==> config.mk <==
export PLATFORM = asap7
export DESIGN_NAME = ingress_fifo
export DESIGN_NICKNAME = d
export VERILOG_FILES = /design/src/rtl/ingress_fifo.sv
export SDC_FILE = /design/constraint.sdc
export NUM_CORES = 1
export LEC_CHECK = 0
export ABC_AREA = 1
export BUFFER_PORTS_ARGS = -buffer_cell BUFx2_ASAP7_75t_R
export CAP_MARGIN = 20
export CORE_UTILIZATION = 55
export CORNER = TC
export CTS_CLUSTER_DIAMETER = 20
export DETAILED_ROUTE_END_ITERATION = 16
export PLACE_DENSITY_LB_ADDON = 0.05
export SYNTH_ARGS = -nofsm -noshare
export SYNTH_HDL_FRONTEND = slang
export SYNTH_SLANG_ARGS = --single-unit
==> constraint.sdc <==
# times in ps, capacitances in fF
create_clock -name clk -period 326 [get_ports clk]
set_input_delay 16.3 -clock clk [delete_from_list [all_inputs] [get_ports clk]]
set_output_delay 16.3 -clock clk [all_outputs]
set_load 0.5 [all_outputs]
==> src/rtl/ingress_fifo.sv <==
// Ingress FIFO with show-ahead head output, zeroed head when empty,
// accepted write-on-full when a read frees a slot, and a saturating drop counter.
module ingress_fifo #(
    parameter int WIDTH = 8,
    parameter int DEPTH = 16
) (
    input  logic                     clk,
    input  logic                     reset,
    input  logic [WIDTH-1:0]         data_in,
    input  logic                     wrreq,
    output logic                     full,
    input  logic                     rdreq,
    output logic [WIDTH-1:0]         q,
    output logic                     empty,
    output logic [$clog2(DEPTH):0]   usedw,
    output logic [7:0]               drop_cnt
);

    localparam int AW = $clog2(DEPTH);
    localparam int UW = AW + 1;

    logic [WIDTH-1:0] mem_q [DEPTH];

    logic [AW-1:0] rd_ptr_q, rd_ptr_d;
    logic [AW-1:0] wr_ptr_q, wr_ptr_d;
    logic [UW-1:0] usedw_q, usedw_d;
    logic [7:0]    drop_q, drop_d;

    logic rd_ok;
    logic wr_ok;
    logic drop;

    assign empty    = (usedw_q == UW'(0));
    assign full     = (usedw_q == UW'(DEPTH));
    assign usedw    = usedw_q;
    assign drop_cnt = drop_q;

    // Idle head reads as zero so the scheduler sees destination 00.
    assign q = empty ? '0 : mem_q[rd_ptr_q];

    always_comb begin
        rd_ok    = rdreq & ~empty;
        wr_ok    = wrreq & (~full | rd_ok);
        drop     = wrreq & ~wr_ok;
        rd_ptr_d = rd_ptr_q;
        wr_ptr_d = wr_ptr_q;
        usedw_d  = usedw_q;
        drop_d   = drop_q;

        if (rd_ok) begin
            rd_ptr_d = rd_ptr_q + AW'(1);
        end
        if (wr_ok) begin
            wr_ptr_d = wr_ptr_q + AW'(1);
        end

        unique case ({wr_ok, rd_ok})
            2'b10:   usedw_d = usedw_q + UW'(1);
            2'b01:   usedw_d = usedw_q - UW'(1);
            default: usedw_d = usedw_q;
        endcase

        if (drop && (drop_q != 8'hFF)) begin
            drop_d = drop_q + 8'd1;
        end
    end

    always_ff @(posedge clk) begin
        if (reset) begin
            rd_ptr_q <= '0;
            wr_ptr_q <= '0;
            usedw_q  <= '0;
            drop_q   <= '0;
        end else begin
            rd_ptr_q <= rd_ptr_d;
            wr_ptr_q <= wr_ptr_d;
            usedw_q  <= usedw_d;
            drop_q   <= drop_d;
        end
    end

    // Storage is not reset; a full-plus-read write lands in the slot being freed.
    always_ff @(posedge clk) begin
        if (!reset && wr_ok) begin
            mem_q[wr_ptr_q] <= data_in;
        end
    end

endmodule

==> summary by stage, run 1 <==
STA
Setup repair after global routing could not meet its margin everywhere. The relative max-transition margin is 37.7%. The count of final max-slew check failures is 0. The peak clock frequency supported by timing is 2.77 GHz. The time the worst path needs with I/O delays and setup is 361 ps.

The clock skew after layout is 5.12 ps. Hold timing on the final database bottoms out at a slack of 7.38 ps. The final worst setup slack is -35.5 ps. At the pin with the least slew margin, the transition time is 199 ps. Setup violations remaining at the end of the flow were counted as 8. The final total negative setup slack is -241 ps. The share of the clock period used by the worst path after layout is 111%. The number of hold violations in the final report is 0.

Floorplanning
In this run the core area contains 53 standard-cell rows. The floorplan step defined a die boundary enclosing 273 sq um. The starting utilization of the core area is 56.0%. The region available for standard cell placement spans 207 sq um. The die extent in x is 16.5 um.

Measured along the y axis, the die boundary spans 16.5 um. The top-level I/O count is 35.

Detailed routing
The routed wire length per instance is 2.42 um. After detailed routing, the total wire length is 2660 um. The routed layout has 8377 vias. The number of routed nets with antenna violations is 0. The post-detailed-route via-to-cell ratio is 7.61. The detailed-routed wire length on M4 is 238 um.

The number of DRC violations after detailed-routing iteration 0 is 176. The M2 routed wirelength after detailed routing is 960 um. Summed over all nets, wire length on M3 after detailed routing comes to 1410 um.

Signal routing reaches up to M5. The first detailed-routing pass ran for 4 iterations. The remaining design rule violation count is 0.

Yosys
The total nets after synthesis is 937. The commonest cells after synthesis are AO21x1_ASAP7_75t_R (161), DFFHQNx1_ASAP7_75t_R (153), NOR2x1_ASAP7_75t_R (137). Synthesis handed over a netlist of 923 instances.

The largest area contributor in the synthesized netlist is DFFHQNx1_ASAP7_75t_R. The number of warnings printed during yosys synthesis is 1. The cell with the most instances after synthesis is AO21x1_ASAP7_75t_R.

The most frequently used flop master after synthesis is DFFHQNx1_ASAP7_75t_R. The share of the yosys chip area belonging to registers is 38.4%. Counting flops and latches in the post-synthesis netlist gives 153. The synthesized netlist occupies a cell area of 116 sq um. The number of distinct library cells after synthesis is 25. The fraction of registers with async set or reset after synthesis is 0%.

After synthesis, the largest area contributor takes up 38.4% of total cell area. Sorting the synthesized cells by area gives the leading types as DFFHQNx1_ASAP7_75t_R (38%), AO21x1_ASAP7_75t_R (12%), OA21x2_ASAP7_75t_R (11%), NOR2x1_ASAP7_75t_R (10%), AOI21x1_ASAP7_75t_R (5.3%). The average cell area after synthesis is 0.126 sq um.

Final layout
The total inserted antenna cells is 0. For this run, the number of standard cells in the final layout without fillers is 1101. The post-layout utilization of the core is 63.3%. The layout overhead on the synthesized area is 12.9%. The layout cell share with drive strength beyond 1 is 30.4%. The count of nets after finishing is 996.

CTS
In this run, CTS created clock tree buffers numbering 17. The CTS tree is built. The H-tree was split into 4 levels. For the worst-skew pair, the clock arrives at the later sink with an insertion delay of 84 ps. The clock tree root driver cell is BUFx4_ASAP7_75t_R. The clock-pin slew on the worst setup and hold paths is 16 ps.

The maximum number of buffers from clock root to sink is 2. CTS saw 153 sinks.

Pwr
The power density normalized to cell area is 15300 mW/mm^2. Per report_power, the sequential group accounts for 34.4% of the total. Cell internal power was estimated by the tool at 1.40 mW. In this run switching power makes up 30.2% of total power. Across the VDD grid, the largest voltage drop is 0.00537 V.

The reported leakage power is 130 nW. In this run, the clock network consumes 32.7% of the power. The analysis attributes to net switching a power of 0.606 mW.

The share of total power dissipated in combinational logic is 32.9%.

Setup path
In this run the register-to-register setup slack is 3 ps. The required time of the worst setup path is 310 ps. Data arrives at the worst endpoint at 345 ps. By startpoint and endpoint, the worst setup path is classified as register to output pin. STA classifies the critical path startpoint as a register. The worst setup path is captured at an output pin. The maximum fanout count along the critical path is 8.

Place
After detailed placement, the design holds a cell count of 1018. The global placement routability congestion is 0.591. The HPWL after detailed placement is 1690 um. The count of input and output buffers is 34.

Job
Across the run, the number of max-cap violations was 0.

GRT
The maximum number of pins on one net before global-route repair is 33. The total congestion overflow after global routing is 0. The via count of the first global-routing pass is 7709. The total global routing track utilization is 11.8%. The wire length of the first global-routing pass is 4010 um.

Worst hold path
The min-delay analysis places its worst path in the category input pin to register.

Run status
The final reports fail on setup timing. The flow ran to the end, but the final reports show violations.
[area by class of cell]
class,count,area (sq um)
Fill cell,1083,76.0
Timing Repair Buffer,114,10.7
Inverter,44,2.04
Clock inverter,6,0.802
Sequential cell,153,44.6
Clock buffer,26,6.24
Tap cell,106,3.09
Multi-Input combinational cell,652,63.6
[worst paths after layout]
path           startpoint  cells after the start      endpoint
min reg2reg  mem_q[15][7]                      1  mem_q[15][7]
min                 wrreq                      7      usedw[3]
max reg2reg      usedw[1]                     14      usedw[3]
max              register                      8          q[3]
[sequential cells by signal, summed over array words and instances, names as in the netlist, named ones only]
register	cells
mem_q	128
rd_ptr_q	4
usedw	5
drop_cnt	8
wr_ptr_q	4
[per-stage QoR]
step                      total power [mW]  cell area (sq um)  setup WS (ps)
after floorplan                       1.17                116          -28.1
after global placement                1.29                119           13.2
after detailed placement              1.30                119           3.30
after CTS                             1.97                129          -30.2
after global routing                  2.06                131          -43.3
final                                 2.01                131          -35.5
[per-layer routing]
metal | up-vias | global-route usage [%]
M1 | 3268 | -
M2 | 4586 | 26.4
M3 | 470 | 25.5
M4 | 53 | 2.70
M5 | 0 | 2.34
M6 | 0 | 0
M7 | - | 0
[layout by cell type (no fill, tap or decap)]
master / netlist / final
NOR3x1_ASAP7_75t_R: 3 / 3
BUFx4f_ASAP7_75t_R: 1 / 7
BUFx24_ASAP7_75t_R: 0 / 5
INVx1_ASAP7_75t_R: 42 / 40
NOR2x2_ASAP7_75t_R: 3 / 4
BUFx10_ASAP7_75t_R: 0 / 19
CKINVDCx5p33_ASAP7_75t_R: 0 / 1
OA21x2_ASAP7_75t_R: 121 / 121
BUFx4_ASAP7_75t_R: 0 / 1
BUFx6f_ASAP7_75t_R: 0 / 11
BUFx2_ASAP7_75t_R: 55 / 58
AOI21x1_ASAP7_75t_R: 53 / 53
AND3x4_ASAP7_75t_R: 2 / 2
BUFx3_ASAP7_75t_R: 17 / 35
NAND3x1_ASAP7_75t_R: 1 / 1
NAND2x1_ASAP7_75t_R: 28 / 27
AND3x1_ASAP7_75t_R: 69 / 69
XOR2x2_ASAP7_75t_R: 5 / 5
BUFx12f_ASAP7_75t_R: 2 / 4
FAx1_ASAP7_75t_R: 2 / 2
OAI21x1_ASAP7_75t_R: 16 / 16
NAND3x2_ASAP7_75t_R: 2 / 2
DFFHQNx2_ASAP7_75t_R: 0 / 1
INVx4_ASAP7_75t_R: 1 / 2
AO21x1_ASAP7_75t_R: 161 / 161
INVx3_ASAP7_75t_R: 0 / 2
INVx5_ASAP7_75t_R: 0 / 1
INVx2_ASAP7_75t_R: 1 / 2
INVx6_ASAP7_75t_R: 0 / 2
DFFHQNx1_ASAP7_75t_R: 153 / 152
NAND2x2_ASAP7_75t_R: 7 / 9
AND2x2_ASAP7_75t_R: 8 / 8
NOR2x1_ASAP7_75t_R: 137 / 136
AND4x1_ASAP7_75t_R: 33 / 33
[power groups by stage]
stage | sequential (mW) | clock [mW] | combinational (mW)
2_1_floorplan | 0.708 | 0 | 0.463
3_3_place_gp | 0.708 | 0 | 0.581
3_5_place_dp | 0.709 | 0 | 0.587
4_1_cts | 0.692 | 0.657 | 0.618
5_1_grt | 0.693 | 0.673 | 0.689
6_report | 0.691 | 0.656 | 0.662
[logic make-up (layout without fill, tap and decap cells)]
kind of cell             after synthesis  in the layout  synth area share [%]
adder cells (fa/ha/maj)                2              2                 0.352
AO/OA/AOI/OAI                        351            351                  29.7
XOR/XNOR                               5              5                 0.691
flip-flops                           153            153                  38.4
AND/OR/NAND/NOR                      293            294                  23.8
buffers and inverters                119            190                  7.00
[timing repair]
item | in CTS | in global routing
hold buffers | 30 | 0
setup buffers | 1 | 12
endpoints found under the setup margin | 17 | 57
cloned | 1 | 7
gates resized for setup | 21 | 20
pin swaps | 1 | 16
hold endpoints to repair | 43 | 0
[critical path: stages (launching register included)]
cell                  delay, ps
DFFHQNx2_ASAP7_75t_R         69
BUFx6f_ASAP7_75t_R           29
BUFx12f_ASAP7_75t_R          20
AO21x1_ASAP7_75t_R           22
AO21x1_ASAP7_75t_R           26
AO21x1_ASAP7_75t_R           23
AO21x1_ASAP7_75t_R           26
AOI21x1_ASAP7_75t_R          17
BUFx3_ASAP7_75t_R            25
(Power assumes the default switching activity.)
==> run 2: changes to the inputs <==
CTS_BUF_LIST = BUFx4_ASAP7_75t_R   (was not set)
==> run 2 against run 1 <==
The run still ends with setup timing unresolved. Combinational power down 5.0%. Non-clock buffer count down 10. Sequential share of layout area up 1.3 points. Critical path depth down 1. Routed wire length down 2.1%. Register-to-register slack worse by 2 ps.
==> summary by stage, run 2 (same netlist as run 1, synthesis figures left out) <==
Run status
The run finished, with violations left. The final reports fail on setup timing.

Floorplanning
The die extent in x is 16.5 um (unchanged). The starting utilization of the core area is 56.0% (unchanged). The cell row count is 53 (unchanged).

The placeable core area came to 207 sq um (unchanged). The floorplan die area is 273 sq um (unchanged). The top-level I/O count is 35 (unchanged). The overall die height was 16.5 um (unchanged).

Setup path
The maximum cell stage delay along the critical path is 83 ps (+14 ps). The worst endpoint data arrival time came to 341 ps (-4 ps). The cell at the slowest stage of the critical path is DFFHQNx2_ASAP7_75t_R. The cell occurring most often along the worst timing path is AO21x1_ASAP7_75t_R. The maximum fanout count along the critical path is 32 (+24). The required time of the worst setup path is 310 ps (about the same). The signal on the critical path passes through BUFx12f -> AO21x1 -> AO21x1 -> AO21x1 -> AO21x1 -> AOI21x1 -> BUFx3. The critical path in this run is classified as register to output pin. The worst setup path is launched from a register.

The kind of capture point of the worst setup path is an output pin.

Detailed routing
The remaining design rule violation count is 0 (unchanged). The aggregate routed wire length is 2600 um (-2.1%). The number of search-and-repair iterations in the first detailed-routing pass is 4 (unchanged). The number of DRC violations after detailed-routing iteration 0 came to 153 (-13%). The number of routed nets with antenna violations is 0 (unchanged). The routed wire length per instance is 2.39 um (-1.2%). The post-detailed-route via-to-cell ratio came to 7.70 (+1.2%). The number of vias after detailed routing is 8398 (+0.25%).

Final layout
The register bank with the most flops is mem_q. The count of nets after finishing is 986 (-1.0%). The register area is 44.6 sq um (unchanged).

The most common cell after layout, fill and taps aside is AO21x1_ASAP7_75t_R. In the layout the commonest cells are AO21x1_ASAP7_75t_R (161), DFFHQNx1_ASAP7_75t_R (152), NOR2x1_ASAP7_75t_R (136). The layout overhead on the synthesized area is 8.92%.

The total inserted antenna cells is 0 (unchanged). The count of filler cells inserted in the layout was 1096 (+1.2%). The layout cell share with drive strength beyond 1 is 29.6% (-0.71 points). The area of all placed cells without fillers came to 126 sq um (-3.6%). The number of flip-flops under the largest register name is 128 (unchanged).

The area of the multi-input gates is 63.6 sq um (unchanged).

STA
The slew at the pin closest to its max-slew limit is 198 ps (-1.54 ps). The final worst setup slack was -31.2 ps (+4.30 ps). The clock skew after layout is 4.92 ps (-0.203 ps).

Setup repair after global routing could not meet its margin everywhere. The setup violation total in the final timing report is 8 (unchanged). The peak clock frequency supported by timing is 2.80 GHz (+1.2%). The final total negative setup slack is -237 ps (+4.67 ps).

The time the worst path needs with I/O delays and setup came to 357 ps (-4.30 ps). The number of hold violations in the final report is 0 (unchanged). The count of final max-slew check failures is 0 (unchanged). The share of the clock period used by the worst path after layout is 110% (-1.3 points). The relative max-transition margin is 38.2% (+0.48 points).

Pwr
The net switching power is 0.578 mW (-4.5%). The reported leakage power came to 122 nW (-6.0%). The sequential share of power is 41.5% (+7.1 points).

The internal power came to 1.08 mW (-23%). The switching part of the total power is 34.9% (+4.8 points). The combinational power share is 38.0% (+5.1 points). The power density normalized to cell area came to 13100 mW/mm^2 (-15%). The worst vdd rail ir drop was 0.00409 V (-24%).

The share of power burned in the clock network is 20.5% (-12 points).

CTS
The clock tree root driver cell is BUFx4_ASAP7_75t_R. The clock-pin slew on the worst setup and hold paths is 27 ps (+10 ps). The maximum number of buffers from clock root to sink came to 2 (unchanged). TritonCTS built the clock tree. The CTS buffer count was 17 (unchanged). The clock latency of the later-clocked register in the worst-skew pair is 76 ps (-8 ps). The number of H-tree levels is 4 (unchanged). The TritonCTS sink count is 153 (unchanged).

GRT
The layer with the highest usage after global routing is M2. The maximum number of pins on one net before global-route repair came to 33 (unchanged). The M2 usage is 26.4% (about the same).

The M3 demand-to-capacity share in global routing is 25.3% (-0.16 points). The total global routing track utilization came to 11.7% (-0.060 points). The M4 capacity usage during global routing is 2.84% (+0.15 points). The total congestion overflow after global routing is 0 (unchanged). The via count of the first global-routing pass came to 7607 (-1.3%). The wire length of the first global-routing pass is 3990 um (-0.60%).

Job
The max-capacitance violation count is 0 (unchanged).

Place
The placed instance area was 119 sq um (unchanged). The post-DP HPWL was 1690 um (unchanged). The global placement routability congestion was 0.591 (unchanged).

The count of input and output buffers is 34 (unchanged).

Worst hold path
In this run the worst hold path is classified as input pin to register.
-- run 2: changes by cell type in the layout (fill, tap and decap cells not counted) --
cell                 before  now
INVx2_ASAP7_75t_R         2    5
BUFx4f_ASAP7_75t_R        7    0
BUFx24_ASAP7_75t_R        5    0
BUFx2_ASAP7_75t_R        58   52
BUFx12f_ASAP7_75t_R       4    6
BUFx4_ASAP7_75t_R         1   19
INVx4_ASAP7_75t_R         2    7
BUFx6f_ASAP7_75t_R       11    5
BUFx10_ASAP7_75t_R       19    1
BUFx3_ASAP7_75t_R        35   39
-- run 2: timing repair --
action | in CTS | in global routing
gates resized for setup | 21 | 17
gates cloned | 1 | 1
hold buffers | 22 | 4
setup buffers | 1 | 12
pin swaps | 1 | 11
setup endpoints to repair | 16 | 57
hold endpoints to repair | 42 | 9
-- run 2: area by class of cell --
| cell class | instances | share of cell area [%] |
|---|---|---|
| Multi-Input combinational cell | 652 | 50.3 |
| Inverter | 44 | 1.61 |
| Clock inverter | 14 | 1.12 |
| Timing Repair Buffer | 104 | 7.76 |
| Clock buffer | 18 | 1.45 |
| Sequential cell | 153 | 35.3 |
| Tap cell | 106 | 2.45 |
-- run 2: per-layer routing --
metal	vias to the layer above	routed length, um	share of wire (%)
M1	3248	-	-
M2	4615	953	37
M3	488	1370	52
M4	47	241	9.3
M5	0	43	1.7
M6	0	0	0
M7	-	0	0
-- run 2: worst max-delay path: cells and delay by family (launching register included) --
family,cells,cell delay (ps)
compound gates,5,114
flops,1,83
buf+inv,2,58
-- run 2: worst paths after layout --
| kind | from | end | slack (ps) | cells after the start |
|---|---|---|---|---|
| setup reg to reg | usedw[0] | usedw[3] | 1 | 14 |
| hold / removal | data_in[6] | mem_q[11][6] | 2 | 5 |
| hold reg to reg | mem_q[15][7] | mem_q[15][7] | 51 | 1 |
| setup / recovery | register | q[2] | -31 | 7 |
-- run 2: power by group through the flow --
stage / logic [mW] / registers, mW / clock network, mW
global route: 0.655 / 0.690 / 0.356
global placement: 0.581 / 0.708 / 0
finish: 0.629 / 0.687 / 0.339
CTS: 0.612 / 0.686 / 0.339
floorplan: 0.463 / 0.708 / 0
detailed placement: 0.587 / 0.709 / 0
-- run 2: metrics by stage --
step                      hold WS (ps)  setup slack, ps  cells  power (mW)  util, %
after floorplan                   22.4            -28.1    923        1.17        -
after global placement            49.6             13.2   1018        1.29     57.2
after detailed placement          50.1             3.30   1018        1.30     57.2
after CTS                        0.440            -25.1   1074        1.64     59.9
after global routing             0.320            -40.5   1091        1.70     61.0
final                             2.26            -31.2   1091        1.66     61.0
==> run 3: changes to the inputs <==
CORE_MARGIN = 2.5   (was not set)
SKIP_CTS_REPAIR_TIMING = 1   (was not set)
==> run 3 against run 2 <==
The run still ends with setup timing unresolved. Critical path depth rose by 2. Register-to-register slack worse by 12 ps. Sequential share of layout area down 0.61 points. Sequential power about the same. Critical path type unchanged.
==> summary by stage, run 3 (same netlist as run 1, synthesis figures left out) <==
Floorplanning
The overall die height is 19.5 um (+18%). The cell row count is 53 (unchanged). The placeable core area is 207 sq um (unchanged). The die extent in x was 19.5 um (+18%). The floorplan die area came to 381 sq um (+40%). The top-level I/O count is 35 (unchanged). The starting utilization of the core area came to 56.0% (unchanged).

Setup path
The element type at the critical path start is a register. The worst setup path is of the register to output pin kind. The worst endpoint data arrival time was 333 ps (-8 ps). The cell depth of the worst flop-to-flop path is 11 (-3).

STA classifies the critical path endpoint as an output pin. The required time of the worst setup path came to 310 ps (about the same). The maximum fanout count along the critical path is 5 (-84%).

STA
The number of hold violations in the final report was 0 (unchanged). The share of the clock period used by the worst path after layout was 107% (-2.5 points). Setup repair after global routing could not meet its margin everywhere.

The setup violation total in the final timing report is 39 (+31). The final worst setup slack is -23.0 ps (+8.18 ps). The count of final max-slew check failures is 0 (unchanged). The time the worst path needs with I/O delays and setup is 349 ps (-8.18 ps).

The final hold slack is 6.05 ps (+3.78 ps). The clock skew after layout came to 7.06 ps (+2.14 ps). The final total negative setup slack came to -371 ps (-134 ps). The slew at the pin closest to its max-slew limit is 200 ps (+2.12 ps). The relative max-transition margin is 37.5% (-0.66 points). The peak clock frequency supported by timing is 2.87 GHz (+2.3%).

Detailed routing
The number of routed nets with antenna violations was 0 (unchanged). The number of search-and-repair iterations in the first detailed-routing pass is 4 (unchanged). The number of DRC violations after detailed-routing iteration 0 is 206 (+35%).

The routed wire length per instance is 2.41 um (+1.0%). The post-detailed-route via-to-cell ratio is 7.52 (-2.3%). The number of vias after detailed routing came to 8311 (-1.0%). The remaining design rule violation count came to 0 (unchanged).

The aggregate routed wire length is 2670 um (+2.3%).

Pwr
The worst vdd rail ir drop is 0.00379 V (-7.3%). The reported leakage power was 125 nW (+2.2%). The power density normalized to cell area is 13400 mW/mm^2 (+2.0%).

Place
The post-DP HPWL came to 1740 um (+2.4%). The placed instance area came to 119 sq um (unchanged). The global placement routability congestion is 0.563 (-4.7%). The worst-case setup slack after placement was -1.33 ps (-4.63 ps). The count of input and output buffers came to 34 (unchanged).

CTS
The TritonCTS sink count is 153 (unchanged). The CTS buffer count is 17 (unchanged). The tree is rooted in a BUFx4_ASAP7_75t_R. The clock-pin slew on the worst setup and hold paths came to 31 ps (+4 ps). The number of H-tree levels is 4 (unchanged).

The maximum number of buffers from clock root to sink is 2 (unchanged). The clock latency of the later-clocked register in the worst-skew pair was 79 ps (+3 ps). The CTS tree is built.

Worst hold path
The worst hold path stage count is 7 (+2). The path class of the tightest hold or removal check is input pin to register.

GRT
The via count of the first global-routing pass is 7476 (-1.7%). The total global routing track utilization is 7.88% (-3.9 points). The wire length of the first global-routing pass was 3910 um (-2.0%). The maximum number of pins on one net before global-route repair is 45 (+36%). The total congestion overflow after global routing came to 0 (unchanged).

Final layout
The area of all placed cells without fillers was 129 sq um (+1.8%). The count of nets after finishing is 1000 (+1.4%). The number of flip-flops under the largest register name is 128 (unchanged). The layout overhead on the synthesized area is 10.8%. The total inserted antenna cells came to 0 (unchanged). The layout cell share with drive strength beyond 1 is 30.7% (+1.1 points). Ranked by flip-flop count, first place goes to mem_q. The most common cell after layout, fill and taps aside is AO21x1_ASAP7_75t_R. Leaving out fill and tap cells, the most frequent cells in the layout are AO21x1_ASAP7_75t_R (161), DFFHQNx1_ASAP7_75t_R (152), NOR2x1_ASAP7_75t_R (135).

Job
The max-capacitance violation count is 0 (unchanged).

Run status
The checks that failed: setup timing. The run finished, with violations left.
run 3: cell types whose count changed in the layout (fill, tap and decap cells not counted), sizes merged:
| cell | before | now |
|---|---|---|
| BUF | 122 | 133 |
| CKINVDC | 1 | 3 |
| NAND2 | 36 | 37 |
run 3: routing by layer:
metal | global-route usage [%] | vias to the layer above | routed length (um)
M7 | 0 | - | 0
M6 | 0 | 0 | 0
M5 | 1.49 | 0 | 28
M3 | 17.1 | 414 | 1430
M2 | 17.1 | 4585 | 973
M4 | 2.12 | 35 | 233
M1 | - | 3277 | -
run 3: through the flow:
stage | instances | utilization (%) | total power, mW
global route | 1105 | 62.1 | 1.77
CTS | 1050 | 59.1 | 1.63
detailed placement | 1018 | 57.2 | 1.30
finish | 1105 | 62.1 | 1.72
global placement | 1018 | 57.2 | 1.29
floorplan | 923 | - | 1.17
run 3: worst paths after layout:
| kind | to | slack [ps] | startpoint |
|---|---|---|---|
| worst max-delay path | q[3] | -23 | register |
| worst min-delay path | usedw[3] | 6 | wrreq |
| worst max register to register | mem_q[14][0] | -10 | usedw[0] |
| worst min register to register | mem_q[15][1] | 51 | mem_q[15][1] |
run 3: critical path: stages, from the launching register on:
cell	delay [ps]
DFFHQNx2_ASAP7_75t_R	66
BUFx6f_ASAP7_75t_R	25
INVx5_ASAP7_75t_R	12
BUFx3_ASAP7_75t_R	21
AO21x1_ASAP7_75t_R	22
AO21x1_ASAP7_75t_R	24
AO21x1_ASAP7_75t_R	21
AO21x1_ASAP7_75t_R	23
AOI21x1_ASAP7_75t_R	17
BUFx3_ASAP7_75t_R	23
run 3: power breakdown:
part | internal [mW] | switching, mW | leakage [nW]
clock | 0.125 | 0.232 | 3.90
combinational | 0.337 | 0.338 | 87.8
sequential | 0.650 | 0.0352 | 33.1
run 3: area by class of cell:
class | instances | area [sq um]
Inverter | 44 | 2.06
Sequential cell | 153 | 44.6
Fill cell | 1123 | 78.5
Timing Repair inverter | 2 | 0.146
Clock buffer | 18 | 1.84
Multi-Input combinational cell | 653 | 63.8
Timing Repair Buffer | 115 | 11.0
Tap cell | 106 | 3.09
Clock inverter | 14 | 2.06
